### src/rtl/noc_pkg.sv
// Shared NoC definitions: crossbar select codes, allocator states and the
// request-vector bit positions ({n,w,e,l}) used by every output-port controller.
package noc_pkg;

  localparam logic [2:0] SEL_N    = 3'd0;
  localparam logic [2:0] SEL_S    = 3'd1;
  localparam logic [2:0] SEL_W    = 3'd2;
  localparam logic [2:0] SEL_E    = 3'd3;
  localparam logic [2:0] SEL_L    = 3'd4;
  localparam logic [2:0] SEL_NONE = 3'd7;

  typedef enum logic [1:0] {IDLE, LOCKED, RELEASE} alloc_state_t;

  localparam int IDX_N = 3;
  localparam int IDX_W = 2;
  localparam int IDX_E = 1;
  localparam int IDX_L = 0;

  // Fixed-priority n > w > e > l reduction of a possibly multi-hot grant.
  function automatic logic [3:0] pick_one(input logic [3:0] g);
    logic [3:0] oh;
    oh = '0;
    if (g[IDX_N])      oh[IDX_N] = 1'b1;
    else if (g[IDX_W]) oh[IDX_W] = 1'b1;
    else if (g[IDX_E]) oh[IDX_E] = 1'b1;
    else if (g[IDX_L]) oh[IDX_L] = 1'b1;
    return oh;
  endfunction

  function automatic logic [2:0] sel_of(input logic [3:0] g);
    if (g[IDX_N])      return SEL_N;
    else if (g[IDX_W]) return SEL_W;
    else if (g[IDX_E]) return SEL_E;
    else if (g[IDX_L]) return SEL_L;
    else               return SEL_NONE;
  endfunction

endpackage

### src/rtl/credit_counter.sv
// Downstream credit counter shared by all output-port controllers; saturates at
// CREDITS and flags a return that arrives while already full.
module credit_counter #(
  parameter int CREDITS = 4,
  parameter int CW      = 3
) (
  input  logic          clk,
  input  logic          reset,
  input  logic          dec_i,
  input  logic          inc_i,
  output logic [CW-1:0] cnt_o,
  output logic          nonzero_o,
  output logic          overflow_o
);

  localparam logic [CW-1:0] MAX = CW'(CREDITS);

  logic [CW-1:0] cnt_q, cnt_d;

  always_comb begin
    cnt_d      = cnt_q;
    overflow_o = inc_i & ~dec_i & (cnt_q == MAX);
    if (dec_i && !inc_i && cnt_q != '0)
      cnt_d = cnt_q - CW'(1);
    else if (inc_i && !dec_i && cnt_q != MAX)
      cnt_d = cnt_q + CW'(1);
  end

  always_ff @(posedge clk or posedge reset) begin
    if (reset) cnt_q <= MAX;
    else       cnt_q <= cnt_d;
  end

  assign cnt_o     = cnt_q;
  assign nonzero_o = (cnt_q != '0);

endmodule

### src/rtl/s_port_alloc_ctrl.sv
// South output-port sequencer: holds the arbiter's chosen input for a whole
// wormhole packet, gates flits on downstream credit, rotates order per packet.
module s_port_alloc_ctrl import noc_pkg::*; #(
  parameter int CREDITS = 4,
  parameter int CW      = 3
) (
  input  logic          clk,
  input  logic          reset,
  input  logic [3:0]    req_valid_i,
  input  logic [3:0]    req_tail_i,
  input  logic [3:0]    rrp_grant_i,
  input  logic          credit_return_i,
  output logic          rr_change_order_o,
  output logic          rr_downstream_credit_o,
  output logic [3:0]    grant_o,
  output logic [2:0]    xbar_sel_o,
  output logic          flit_valid_o,
  output logic [CW-1:0] credit_cnt_o,
  output logic          err_o
);

  alloc_state_t state_q, state_d;
  logic [3:0]   owner_q, owner_d;
  logic [2:0]   sel_q, sel_d;
  logic         co_q, co_d;
  logic         err_q, err_d;
  logic [3:0]   grant;
  logic         credit_nz, credit_ovf;

  credit_counter #(.CREDITS(CREDITS), .CW(CW)) u_credit (
    .clk        (clk),
    .reset      (reset),
    .dec_i      (flit_valid_o),
    .inc_i      (credit_return_i),
    .cnt_o      (credit_cnt_o),
    .nonzero_o  (credit_nz),
    .overflow_o (credit_ovf)
  );

  always_comb begin
    state_d = state_q;
    owner_d = owner_q;
    sel_d   = sel_q;
    co_d    = 1'b0;
    err_d   = err_q | credit_ovf;
    grant   = '0;
    case (state_q)
      IDLE: begin
        if (rrp_grant_i != '0) begin
          owner_d = pick_one(rrp_grant_i);
          sel_d   = sel_of(rrp_grant_i);
          state_d = LOCKED;
          if ((rrp_grant_i & (rrp_grant_i - 4'd1)) != '0) err_d = 1'b1;
        end
      end
      LOCKED: begin
        // Credit gating keeps the counter from ever underflowing.
        grant = credit_nz ? (owner_q & req_valid_i) : '0;
        if ((grant & req_tail_i) != '0) begin
          state_d = RELEASE;
          owner_d = '0;
          sel_d   = SEL_NONE;
          co_d    = 1'b1;
        end
      end
      RELEASE: state_d = IDLE;
      default: state_d = IDLE;
    endcase
  end

  always_ff @(posedge clk or posedge reset) begin
    if (reset) begin
      state_q <= IDLE;
      owner_q <= '0;
      sel_q   <= SEL_NONE;
      co_q    <= 1'b0;
      err_q   <= 1'b0;
    end else begin
      state_q <= state_d;
      owner_q <= owner_d;
      sel_q   <= sel_d;
      co_q    <= co_d;
      err_q   <= err_d;
    end
  end

  assign grant_o                = grant;
  assign flit_valid_o           = |grant;
  assign xbar_sel_o             = sel_q;
  assign rr_change_order_o      = co_q;
  assign rr_downstream_credit_o = credit_nz;
  assign err_o                  = err_q;

endmodule

### config.mk
export PLATFORM = asap7
export DESIGN_NAME = s_port_alloc_ctrl
export DESIGN_NICKNAME = d
export VERILOG_FILES = /design/src/rtl/noc_pkg.sv /design/src/rtl/credit_counter.sv /design/src/rtl/s_port_alloc_ctrl.sv
export SDC_FILE = /design/constraint.sdc
export NUM_CORES = 1
export LEC_CHECK = 0
export ABC_AREA = 0
export BUFFER_PORTS_ARGS = -buffer_cell BUFx2_ASAP7_75t_R
export CAP_MARGIN = 25
export CORE_MARGIN = 1
export CORE_UTILIZATION = 30
export CORNER = TC
export CTS_CLUSTER_SIZE = 40
export DETAILED_ROUTE_END_ITERATION = 12
export HOLD_SLACK_MARGIN = 3.0
export PLACE_DENSITY = 0.52
export SYNTH_ARGS = -nofsm -noshare
export SYNTH_HDL_FRONTEND = slang
export SYNTH_SLANG_ARGS = --single-unit
### constraint.sdc
# times in ps, capacitances in fF
create_clock -name clk -period 470 [get_ports clk]
set_input_delay 47 -clock clk [delete_from_list [all_inputs] [get_ports clk]]
set_output_delay 47 -clock clk [all_outputs]
set_load 0.5 [all_outputs]
* Yosys cells after proc, flatten, opt, wreduce, memory -nomap -nowiden *
Index checks and enable logic that the tools add are counted.

storage, ports and cells
  logic and storage cells = 66
  flip-flop bits (word level) = 14
  output and inout port bits = 14
  input bits = 15

cells by class
  multiplexer cells = 29
  equal/unequal tests = 5
  reductions and logical operators = 16
  bitwise logic cells = 7
  $add $sub $neg = 3

operators by type and width
  kind                                                  number
  2-to-1 mux 3 bit                                      8
  2-to-1 mux 4 bit                                      4
  bitwise AND 4 bit                                     3
  nonzero test 4 bit                                    3
  2-to-1 mux 1 bit                                      10
  2-to-1 mux 2 bit                                      4
  case mux 4 bit (2 select lines)                       1
  case mux 3 bit (2 select lines)                       1
  logical AND 1 bit                                     4
  != test 2 bit (second input constant)                 2
  case mux 2 bit (2 select lines)                       1
  nonzero test 2 bit                                    2
  OR reduction 4 bit                                    1
  subtractor 4 x 1 -> 4 bit (second input constant)     1
  adder 3 x 1 -> 3 bit (second input constant)          1
  equality test 3 bit (second input constant)           1
  != test 3 bit (second input constant)                 1
  AND reduction 3 bit                                   1
  nonzero test 3 bit                                    1
  subtractor 3 x 1 -> 3 bit (second input constant)     1
  bitwise AND 1 bit                                     2
  equality test 2 x 1 -> 1 bit (second input constant)  1
  logical NOT 1 bit                                     2
  logical NOT 2 bit                                     1
  other kinds (3)                                       3

* Longest topological paths before layout *
Gate-level depths: netlist of the first run.

  depth after elaboration = 11
  depth in mapped cells = 7
  depth with buffers taken out = 5

* Modules after synthesis *
A second synthesis of the first run with hierarchy kept.

second synthesis, totals
  cell total of the unflattened synthesis = 104
  area, all modules = 13.778 um2

modules (own cells, without submodules)
  module             cells an instance  seq. area each (um2)  instances  area an instance (um2)
  s_port_alloc_ctrl  74                 4.170                 1          10.191
  credit_counter     30                 1.137                 1          3.587

* Worst setup path after synthesis of the first run *
Ideal clock, no wire load.

  kind = register -> register
  start point = reg u_credit.cnt_q[1] (netlist: u_credit.cnt_o[1])
  end point = reg u_credit.cnt_q[1] (netlist: u_credit.cnt_o[1])
  arrival time = 239.6 ps
  slack = 202.4 ps
  cell stages (with the launch flop) = 6
  library setup time = 28.0 ps
  buffers on the path = 0
  data required time = 442.0 ps
  period minus slack after synthesis = 267.6 ps
  cells stage by stage = DFFASRHQNx1 -> NAND3x2 -> AND3x2 -> AOI211x1 -> AO21x1 -> OAI22x1

between the ends
  word-level cells in the longest chain between the ends = 8
  elaborated cells on any way between the ends = 15
  classes of those cells = add/sub (2); eq/ne (1); mux (4); reduce/logical (8)

RTL lines
  element                              line                     text
  from (decl)                          credit_counter.sv:18     logic [CW-1:0] cnt_q, cnt_d;
  from (signal assigned)               credit_counter.sv:31     else cnt_q <= cnt_d;
  nonzero test 3 bit *                 credit_counter.sv:35     assign nonzero_o = (cnt_q != '0);
  named net rr_downstream_credit_o     s_port_alloc_ctrl.sv:14  output logic rr_downstream_credit_o,
  2-to-1 mux 4 bit                     s_port_alloc_ctrl.sv:58  grant = credit_nz ? (owner_q & req_valid_i) : '0;
  2-to-1 mux 4 bit                     s_port_alloc_ctrl.sv:47  case (state_q)
  OR reduction 4 bit                   s_port_alloc_ctrl.sv:88  assign flit_valid_o = |grant;
  logical NOT 1 bit                    credit_counter.sv:25     else if (inc_i && !dec_i && cnt_q != MAX)
  logical AND 1 bit (2 in a row)       credit_counter.sv:25
  nonzero test 2 bit (no source line)  --

The timed path passes the listed nets; every way through them passes the cells marked *. The select of a mux whose other input is x is not followed.
A chain may end at the register's enable or synchronous reset.

* Worst setup path after layout of the first run *
  start point = reg u_credit.cnt_q[1] (netlist: u_credit.cnt_o[1])
  end point = out flit_valid_o

between the ends
  word-level cells in the longest chain between the ends = 4

RTL lines
  element             line                     text
  nonzero test 3 bit  credit_counter.sv:35
  2-to-1 mux 4 bit    s_port_alloc_ctrl.sv:58
  2-to-1 mux 4 bit    s_port_alloc_ctrl.sv:47
  OR reduction 4 bit  s_port_alloc_ctrl.sv:88
  to (decl)           s_port_alloc_ctrl.sv:17  output logic flit_valid_o,

No other way between the ends.

==> results of run 1 <==
## path summary, 6_finish.rpt
kind / startpoint / to / cells after the start
min: reset / u_credit.cnt_o[1] / 2
min reg2reg: xbar_sel_o[2] / xbar_sel_o[2] / 1
max: u_credit.cnt_o[1] / flit_valid_o / 4
max reg2reg: u_credit.cnt_o[1] / err_o / 5
max in group asynchronous: reset / xbar_sel_o[2] / 2
min in group clk: rrp_grant_i[2] / owner_q[2] / 2
## report_power, final
part           switching, mW  internal, mW  total, mW  leakage, nW
combinational         0.0571        0.0557      0.113         8.07
clock                 0.0113       0.00664     0.0179        0.205
sequential            0.0164        0.0531     0.0695         2.37
## flip-flops by register name, indices dropped and copies added, names as in the netlist
name and cells:
state_q 2, rr_change_order_o 1, xbar_sel_o 3, err_o 1
owner_q 4, u_credit.cnt_o 3
## area by class of cell
class	count	area share, %
Tie cell	14	3.556
Tap cell	48	8.129
Sequential cell	14	30.82
Clock buffer	3	1.270
Multi-Input combinational cell	58	38.78
Timing Repair Buffer	28	11.85
Inverter	22	5.588
## routing by layer
layer	vias up	track usage (%)
M3	46	9.367
M2	579	9.735
M1	415	-
M4	23	1.742
M5	0	2.509
M6	0	0
M7	-	0
## stage by stage
step,power [mW],cells
floorplan,0.1582,110
CTS,0.2018,187
global placement,0.1837,184
finish,0.2001,187
detailed placement,0.1842,184
global route,0.2091,187
## cell usage after synthesis (all sizes together)
cell | number | area share (%)
AND4 | 3 | 2.3
AOI211 | 2 | 2.7
AND2 | 2 | 1.3
OR2 | 1 | 0.67
AO22 | 5 | 5.0
TIEHI | 1 | 0.33
AO222 | 1 | 1.3
OA21 | 4 | 3.1
INV | 22 | 7.3
AOI21 | 1 | 0.89
AND3 | 4 | 2.8
OAI22 | 1 | 1.1
OA211 | 4 | 3.6
BUF | 2 | 1.1
MAJ | 1 | 1.0
AO221 | 1 | 1.1
AND5 | 2 | 3.1
OAI21 | 2 | 1.8
AO32 | 1 | 0.89
NOR2 | 7 | 4.7
AO33 | 2 | 2.2
OR3 | 4 | 2.7
NAND2 | 1 | 0.67
NAND3 | 1 | 2.2
AOI22 | 1 | 1.1
DFFASRHQN | 14 | 40
AO21 | 7 | 4.7
## logic make-up after synthesis
group	after synthesis
AO/OA/AOI/OAI	32
AND/OR/NAND/NOR	25
buffers and inverters	24
flip-flops	14
adder cells (fa/ha/maj)	1
other	1
==> flow_metrics.env, run 1 <==
export IMPL_via_per_inst=5.684
export IMPL_clkTransAtPathRegs_ps=26
export IMPL_post_place_ws_ps=184.1
export IMPL_status="finished clean"
export IMPL_grt_max_degree=15
export IMPL_timing_hold_ws_ps=30.69
export IMPL_critPathTopFamily="flip-flops"
export IMPL_hold_buffers=0
export IMPL_cts_buffers=3
export IMPL_port_buffer_count=28
export IMPL_final_common_cell="BUFx2"
export IMPL_yosys_area_share_simple_pct=20.42
export IMPL_drv_slew=0
export IMPL_finalNetCount=156
export IMPL_vias=1063
export IMPL_drive_above_1_share_pct=35.25
export IMPL_rsz0062_at_grt="no"
export IMPL_synth_comb_area_leader="compound AO/OA/AOI/OAI gates"
export IMPL_diodes=0
export IMPL_grt_overflow=0
export IMPL_grt_pass1_vias=1013
export IMPL_r2r_setup_slack_ps=186
export IMPL_root_buffer="BUFx2"
export IMPL_synth_compound_area_share_pct=29.41
export IMPL_synthAdderAreaFrac_pct=0.9989
export IMPL_hold_path_class="in -> async"
export IMPL_ys_seq_area_share_pct=40.40
export IMPL_multi_input_area_um2=6.678
export IMPL_cp_cell_sequence="NAND3x2 -> AND5x2 -> AO21x1 -> BUFx2"
export IMPL_wl_m3_um=136
export IMPL_dr_pass1_iters=2
export IMPL_fin_crit_sh_pct=63.40
export IMPL_finalHoldViolCount=0
export IMPL_crit_path_max_incr_delay_ps=88
export IMPL_end_kind="output pin"
export IMPL_clk_latency_ps=42
export IMPL_grt_usage_pct=4.770
export IMPL_crit_path_max_fanout=5
export IMPL_cts_setup_buffers=0
export IMPL_drtIter0Drc=29
export IMPL_row_count=24
export IMPL_dpl_hpwl_um=226.5
export IMPL_die_w_um=8.617
export IMPL_htree_levels=1
export IMPL_route_antenna_remaining_nets=0
export IMPL_start_kind="flop"
export IMPL_crit_type="reg -> out"
export IMPL_gp_congestion=0.5037
export IMPL_placed_area_um2=17.00
export IMPL_drc=0
export IMPL_cts_tree="done"
export IMPL_die_area_um2=74.25
export IMPL_synth_cells=97
export IMPL_required_ps=423
export IMPL_leakagePower_nw=10.64
export IMPL_cts_sinks=14
export IMPL_cp_arrival_ps=251
export IMPL_synth_area_um2=13.14
export IMPL_wl_m4_um=16
export IMPL_final_cell_mix="BUFx2, INVx1, DFFASRHQNx1, TIEHIx1"
export IMPL_seqCellArea_um2=5.307
export IMPL_slowest_stage="DFFASRHQNx1"
export IMPL_fin_tns_setup_ps=0
export IMPL_fillers=230
export IMPL_top_layer="M5"
export IMPL_power_density_nw_per_um2=11620
export IMPL_final_area_um2=17.22
export IMPL_final_util_pct=40.33
export IMPL_synth_xor_area_share_pct=0
export IMPL_ctsResizeCount=0
export IMPL_yosys_warnings=1
export IMPL_cp_num_buf_inv=1
export IMPL_syn_to_final_growth_pct=31.07
export IMPL_start_util_pct=30.77
export IMPL_period_needed_ps=298.0
export IMPL_grt_pass1_wl_um=456
export IMPL_wl_m2_um=107
export IMPL_fmax_mhz=3356
export IMPL_synth_avg_cell_area_um2=0.1354
export IMPL_layout_setup_ws_ps=172.0
export IMPL_ys_types=29
export IMPL_ys_ff_latch=14
export IMPL_finalClockSkew_ps=3.064
export IMPL_cap_violations=0
export IMPL_coreArea_um2=42.69
export IMPL_slew_headroom_pct=58.14
export IMPL_clockBufferDepth=2
export IMPL_wire_per_inst_um=1.497
export IMPL_dieHeight_um=8.617
export IMPL_wl_um=280
export IMPL_peakVddDrop_v=0.001511
export IMPL_setup_viol_count_final=0
export IMPL_max_slew_worst_pin_slew_ps=134.0
export IMPL_io_pins=29
No activity file was read; power rests on OpenSTA's default activity.
==> inputs of run 2 (changes only) <==
PLACE_DENSITY = 0.54   (was 0.52)
clock period = 260 ps   (was 470 ps; I/O delays follow)
==> flow_metrics.env, run 2 (synthesis results as in run 1) <==
export IMPL_wire_per_inst_um=1.452
export IMPL_htree_levels=1
export IMPL_slew_headroom_pct=69.82
export IMPL_fillers=246
export IMPL_io_pins=29
export IMPL_root_buffer="BUFx2"
export IMPL_clkTransAtPathRegs_ps=27
export IMPL_diodes=0
export IMPL_drive_above_1_share_pct=39.60
export IMPL_setup_viol_count_final=0
export IMPL_dr_pass1_iters=2
export IMPL_fin_crit_sh_pct=98.62
export IMPL_p_switching_mw=0.1609
export IMPL_required_ps=234
export IMPL_cts_tree="done"
export IMPL_rsz0062_at_grt="yes"
export IMPL_finalNetCount=165
export IMPL_fmax_mhz=3900
export IMPL_via_per_inst=5.736
export IMPL_crit_path_max_fanout=4
export IMPL_wl_m2_um=110
export IMPL_drv_slew=0
export IMPL_internal_power_mw=0.2443
export IMPL_end_kind="output pin"
export IMPL_clockBufferDepth=2
export IMPL_start_kind="flop"
export IMPL_dp_cells=189
export IMPL_instances_no_fill=197
export IMPL_die_w_um=8.617
export IMPL_final_common_cell="BUFx2"
export IMPL_die_area_um2=74.25
export IMPL_row_count=24
export IMPL_grt_overflow=0
export IMPL_wl_m3_um=138
export IMPL_drc=0
export IMPL_crit_type="reg -> out"
export IMPL_power_density_nw_per_um2=22040
export IMPL_seqPwrFrac_pct=28.5
export IMPL_max_slew_worst_pin_slew_ps=96.56
export IMPL_route_antenna_remaining_nets=0
export IMPL_drtIter0Drc=19
export IMPL_cap_violations=0
export IMPL_cp_arrival_ps=230
export IMPL_finalClockSkew_ps=3.295
export IMPL_grt_usage_pct=4.923
export IMPL_wl_um=286
export IMPL_final_area_um2=18.39
export IMPL_p_clk_share_pct=11.4
export IMPL_period_needed_ps=256.4
export IMPL_clk_latency_ps=43
export IMPL_start_util_pct=30.77
export IMPL_largest_register_ffs=4
export IMPL_post_place_ws_ps=-11.44
export IMPL_top_layer="M5"
export IMPL_layout_setup_ws_ps=3.597
export IMPL_grt_pass1_vias=1090
export IMPL_vias=1130
export IMPL_wl_m4_um=16
export IMPL_status="finished clean"
export IMPL_dieHeight_um=8.617
export IMPL_finalHoldViolCount=0
export IMPL_placed_area_um2=17.54
export IMPL_dpl_hpwl_um=232
export IMPL_hold_path_class="in -> reg"
export IMPL_coreArea_um2=42.69
export IMPL_grt_max_degree=10
export IMPL_gp_congestion=0.5046
export IMPL_port_buffer_count=28
export IMPL_syn_to_final_growth_pct=39.95
export IMPL_cts_sinks=14
export IMPL_cts_buffers=3
export IMPL_grt_pass1_wl_um=478
export IMPL_peakVddDrop_v=0.003318
export IMPL_top_register="owner_q"
export IMPL_final_cell_mix="BUFx2, INVx1, DFFASRHQNx1, TIEHIx1, BUFx3"
export IMPL_leakagePower_nw=12.32
export IMPL_p_comb_share_pct=60.1
export IMPL_netSwitchingFraction_pct=39.70
## run 2: cell types whose count changed in the layout (fill, tap and decap cells not counted)
| cell | before | now |
|---|---|---|
| AND3x2 | 1 | 0 |
| AND3x4 | 0 | 1 |
| BUFx2 | 31 | 28 |
| BUFx3 | 0 | 11 |
| BUFx6f | 0 | 1 |
| BUFx8 | 0 | 1 |
## run 2: layout make-up
| cell class | instances | area (um2) | share of cell area (%) |
|---|---|---|---|
| multi-input cells | 58 | 6.780 | 36.88 |
| flip-flops and latches | 14 | 5.307 | 28.87 |
| repair buffers | 37 | 2.931 | 15.94 |
| well taps | 48 | 1.400 | 7.613 |
| inverters | 22 | 0.9623 | 5.234 |
| tie cells | 14 | 0.6124 | 3.331 |
| clock buffers | 4 | 0.3937 | 2.141 |
## run 2: final timing paths
check	from	end	slack (ps)	cells past startpoint
setup / recovery	u_credit.cnt_o[1]	flit_valid_o	4	4
hold / removal	rrp_grant_i[2]	owner_q[2]	13	2
setup reg to reg	u_credit.cnt_o[1]	err_o	17	6
hold reg to reg	xbar_sel_o[2]	xbar_sel_o[2]	59	1
max in group asynchronous	reset	owner_q[2]	178	4
min in group asynchronous	reset	u_credit.cnt_o[1]	16	3
## run 2: metrics by stage
| step | TNS, ps | utilization (%) | hold slack (ps) | power [mW] |
|---|---|---|---|---|
| final | 0 | 43.07 | 13.03 | 0.4052 |
| after global routing | -19.24 | 43.07 | 10.86 | 0.4237 |
| after CTS | -3.603 | 42.42 | 11.46 | 0.4001 |
| after detailed placement | -24.09 | 41.09 | 51.50 | 0.3497 |
| after global placement | -15.04 | 41.09 | 50.26 | 0.3491 |
| after floorplan | -10.18 | - | 35.85 | 0.2901 |
## run 2: power groups by stage
stage | registers, mW | logic [mW] | clock network (mW)
6_report | 0.116 | 0.243 | 0.0462
4_1_cts | 0.116 | 0.237 | 0.0476
3_5_place_dp | 0.119 | 0.231 | 0
5_1_grt | 0.117 | 0.256 | 0.0499
2_1_floorplan | 0.120 | 0.170 | 0
3_3_place_gp | 0.119 | 0.230 | 0
## run 2: routing by layer
layer | up-vias | track usage [%]
M7 | - | 0
M6 | 0 | 0
M5 | 0 | 2.395
M4 | 23 | 1.524
M3 | 61 | 9.873
M2 | 612 | 10.22
M1 | 434 | -
## run 2: timing repair
item | 4_1_cts | 5_1_grt
pin swaps | 3 | 5
setup buffers | 1 | 2
resized for setup | 1 | 3
endpoints found under the setup margin | 8 | 8
endpoints found under the hold margin | 4 | 0
hold buffers | 1 | 0
## run 2: worst max-delay path: stages, from the launching register on
cell,delay (ps)
DFFASRHQNx1,75
NAND3x2,32
AND5x2,40
AO21x1,21
BUFx3,18
==> inputs of run 3 (changes only) <==
SYNTH_HIERARCHICAL = 1   (was not set)
SYNTH_MINIMUM_KEEP_SIZE = 0   (was not set)
==> flow_metrics.env, run 3 <==
export IMPL_status="complete, but fails checks"
export IMPL_violations="setup timing"
export IMPL_layout_setup_ws_ps=-25.68
export IMPL_route_antenna_remaining_nets=0
export IMPL_post_synth_top_count_cell="INVx1"
export IMPL_synth_cells=104
export IMPL_finalHoldViolCount=0
export IMPL_fmax_mhz=3500
export IMPL_dieHeight_um=8.776
export IMPL_wl_m2_um=139
export IMPL_gp_congestion=0.5503
export IMPL_die_w_um=8.776
export IMPL_diodes=0
export IMPL_final_area_um2=20.18
export IMPL_ys_seq_area_share_pct=38.52
export IMPL_critPathTopFamily="simple AND/OR/NAND/NOR gates"
export IMPL_synth_top_area_share_pct=38.52
export IMPL_drc=0
export IMPL_slew_headroom_pct=66.80
export IMPL_wire_per_inst_um=1.426
export IMPL_crit_path_max_incr_delay_ps=63
export IMPL_power_density_nw_per_um2=22630
export IMPL_setup_viol_count_final=14
export IMPL_crit_path_max_fanout=5
export IMPL_grt_usage_pct=5.234
export IMPL_cp_num_buf_inv=2
export IMPL_clkTransAtPathRegs_ps=25
export IMPL_cp_cell_sequence="AND3x1 -> INVx2 -> AND4x2 -> OR4x1 -> INVx2 -> AND2x4 -> AO221x1 -> OA21x2"
export IMPL_end_kind="flop"
export IMPL_crit_type="reg -> reg"
export IMPL_row_count=24
export IMPL_cts_sinks=14
export IMPL_slowest_stage="DFFASRHQNx1"
export IMPL_timing_hold_ws_ps=10.65
export IMPL_placed_area_um2=18.62
export IMPL_cp_arrival_ps=314
export IMPL_ys_types=31
export IMPL_wl_um=308
export IMPL_wl_m4_um=23
export IMPL_synth_ff_type="DFFASRHQNx1"
export IMPL_drive_above_1_share_pct=51.79
export IMPL_cap_violations=0
export IMPL_dr_pass1_iters=2
export IMPL_peakVddDrop_v=0.002891
export IMPL_synth_area_leaders="DFFASRHQNx1, AND4x2, AO21x1"
export IMPL_cts_tree="done"
export IMPL_wl_m3_um=134
export IMPL_cts_buffers=3
export IMPL_largest_register_ffs=4
export IMPL_dpl_hpwl_um=245.3
export IMPL_grt_pass1_wl_um=514
export IMPL_die_area_um2=77.02
export IMPL_drv_slew=0
export IMPL_port_buffer_count=28
export IMPL_top_register="owner_q"
export IMPL_clockBufferDepth=2
export IMPL_syn_to_final_growth_pct=46.46
export IMPL_coreArea_um2=43.74
export IMPL_io_pins=29
export IMPL_start_util_pct=31.50
export IMPL_synth_area_um2=13.78
export IMPL_root_buffer="BUFx2"
export IMPL_htree_levels=1
export IMPL_rsz0062_at_grt="yes"
export IMPL_cpMostUsedCell="INVx2"
export IMPL_max_slew_worst_pin_slew_ps=106.2
export IMPL_finalClockSkew_ps=3.097
export IMPL_instances_no_fill=216
export IMPL_grt_max_degree=12
export IMPL_grt_pass1_vias=1110
export IMPL_synthTopCellsByCount="INVx1, DFFASRHQNx1, AO21x1"
export IMPL_period_needed_ps=285.7
export IMPL_fin_crit_sh_pct=109.9
export IMPL_via_per_inst=5.537
export IMPL_reg2reg_depth=8
export IMPL_start_kind="flop"
export IMPL_final_common_cell="BUFx2"
export IMPL_final_cell_mix="BUFx2, BUFx3, INVx1"
export IMPL_min_path_cells=3
export IMPL_vias=1196
export IMPL_drtIter0Drc=40
export IMPL_yosys_area_top_type="DFFASRHQNx1"
export IMPL_required_ps=288
export IMPL_yosys_warnings=33
export IMPL_leakagePower_nw=15.57
export IMPL_synth_avg_cell_area_um2=0.1325
export IMPL_cp_num_cells=8
export IMPL_synthArstFlopShare_pct=100.0
export IMPL_finalNetCount=184
export IMPL_dp_cells=201
export IMPL_clk_latency_ps=42
export IMPL_ys_ff_latch=14
export IMPL_hold_path_class="in -> reg"
export IMPL_grt_overflow=0
[run 3: cell count changes in the layout (fill, tap and decap cells not counted), sizes merged, moves of 3 or more]
| cell | change |
|---|---|
| BUF | +12 |
| NOR2 | -7 |
| AND2 | +6 |
| AND4 | +5 |
| AO22 | -4 |
| AO32 | +3 |
| NAND2 | +3 |
| OR4 | +3 |
[run 3: final timing paths]
check                                  startpoint                end  slack, ps
worst max-delay path            u_credit/cnt_o[2]  u_credit/cnt_o[0]        -26
worst min-delay path               rrp_grant_i[1]         owner_q[0]         11
worst max register to register  u_credit/cnt_o[2]  u_credit/cnt_o[0]        -26
worst min register to register         owner_q[0]         owner_q[0]         69
max in group asynchronous                   reset      xbar_sel_o[0]        183
min in group asynchronous                   reset  u_credit/cnt_o[0]         16
[run 3: power breakdown]
group	internal (mW)	total, mW	switching [mW]
clock network	0.0246	0.0445	0.0198
registers	0.0954	0.109	0.0135
logic	0.170	0.303	0.134
[run 3: metrics by stage]
stage / utilization [%] / setup slack, ps / power, mW / setup TNS (ps)
after CTS: 45.53 / -27.72 / 0.4491 / -170.2
after detailed placement: 42.57 / -31.71 / 0.3765 / -152.2
final: 46.13 / -25.68 / 0.4567 / -162.4
after global placement: 42.57 / -25.99 / 0.3749 / -113.7
after global routing: 46.13 / -34.04 / 0.4766 / -291.5
after floorplan: - / -53.84 / 0.3029 / -313.2
[run 3: cell families (layout without fill, tap and decap cells)]
logic type / after synthesis / count (layout) / share of synthesized area, %
simple gates: 35 / 35 / 25.50
xor+xnor: 1 / 1 / 1.164
flops: 14 / 14 / 38.52
buf+inv: 22 / 74 / 8.677
compound gates: 29 / 29 / 24.55
fa+ha+maj: 1 / 1 / 0.9524
other cells: 2 / 14 / 0.6349
[run 3: layout make-up]
cell class	instances	area, um2
Multi-Input combinational cell	66	7.436
Fill cell	244	23.56
Tap cell	48	1.400
Tie cell	14	0.6124
Timing Repair Buffer	49	3.966
Clock buffer	4	0.3937
Sequential cell	14	5.307
Inverter	21	1.064
[run 3: what timing repair did]
action | CTS | global route
hold buffers | 2 | 0
hold endpoints to repair | 3 | 0
pin swaps | 11 | 9
endpoints found under the setup margin | 13 | 14
setup buffers | 7 | 3
gates resized for setup | 4 | 0
[run 3: metal layers]
metal	track usage, %	share of wire, %	up-vias
M7	0	0	-
M6	0	0	0
M5	2.132	3.6	0
M4	1.448	7.5	14
M3	9.068	44	59
M2	13.04	45	639
M1	-	-	484
[run 3: tightest hold or removal path, cell delays in order]
cell and delay, ps:
BUFx2 18, OR4x1 18, OAI21x1 7
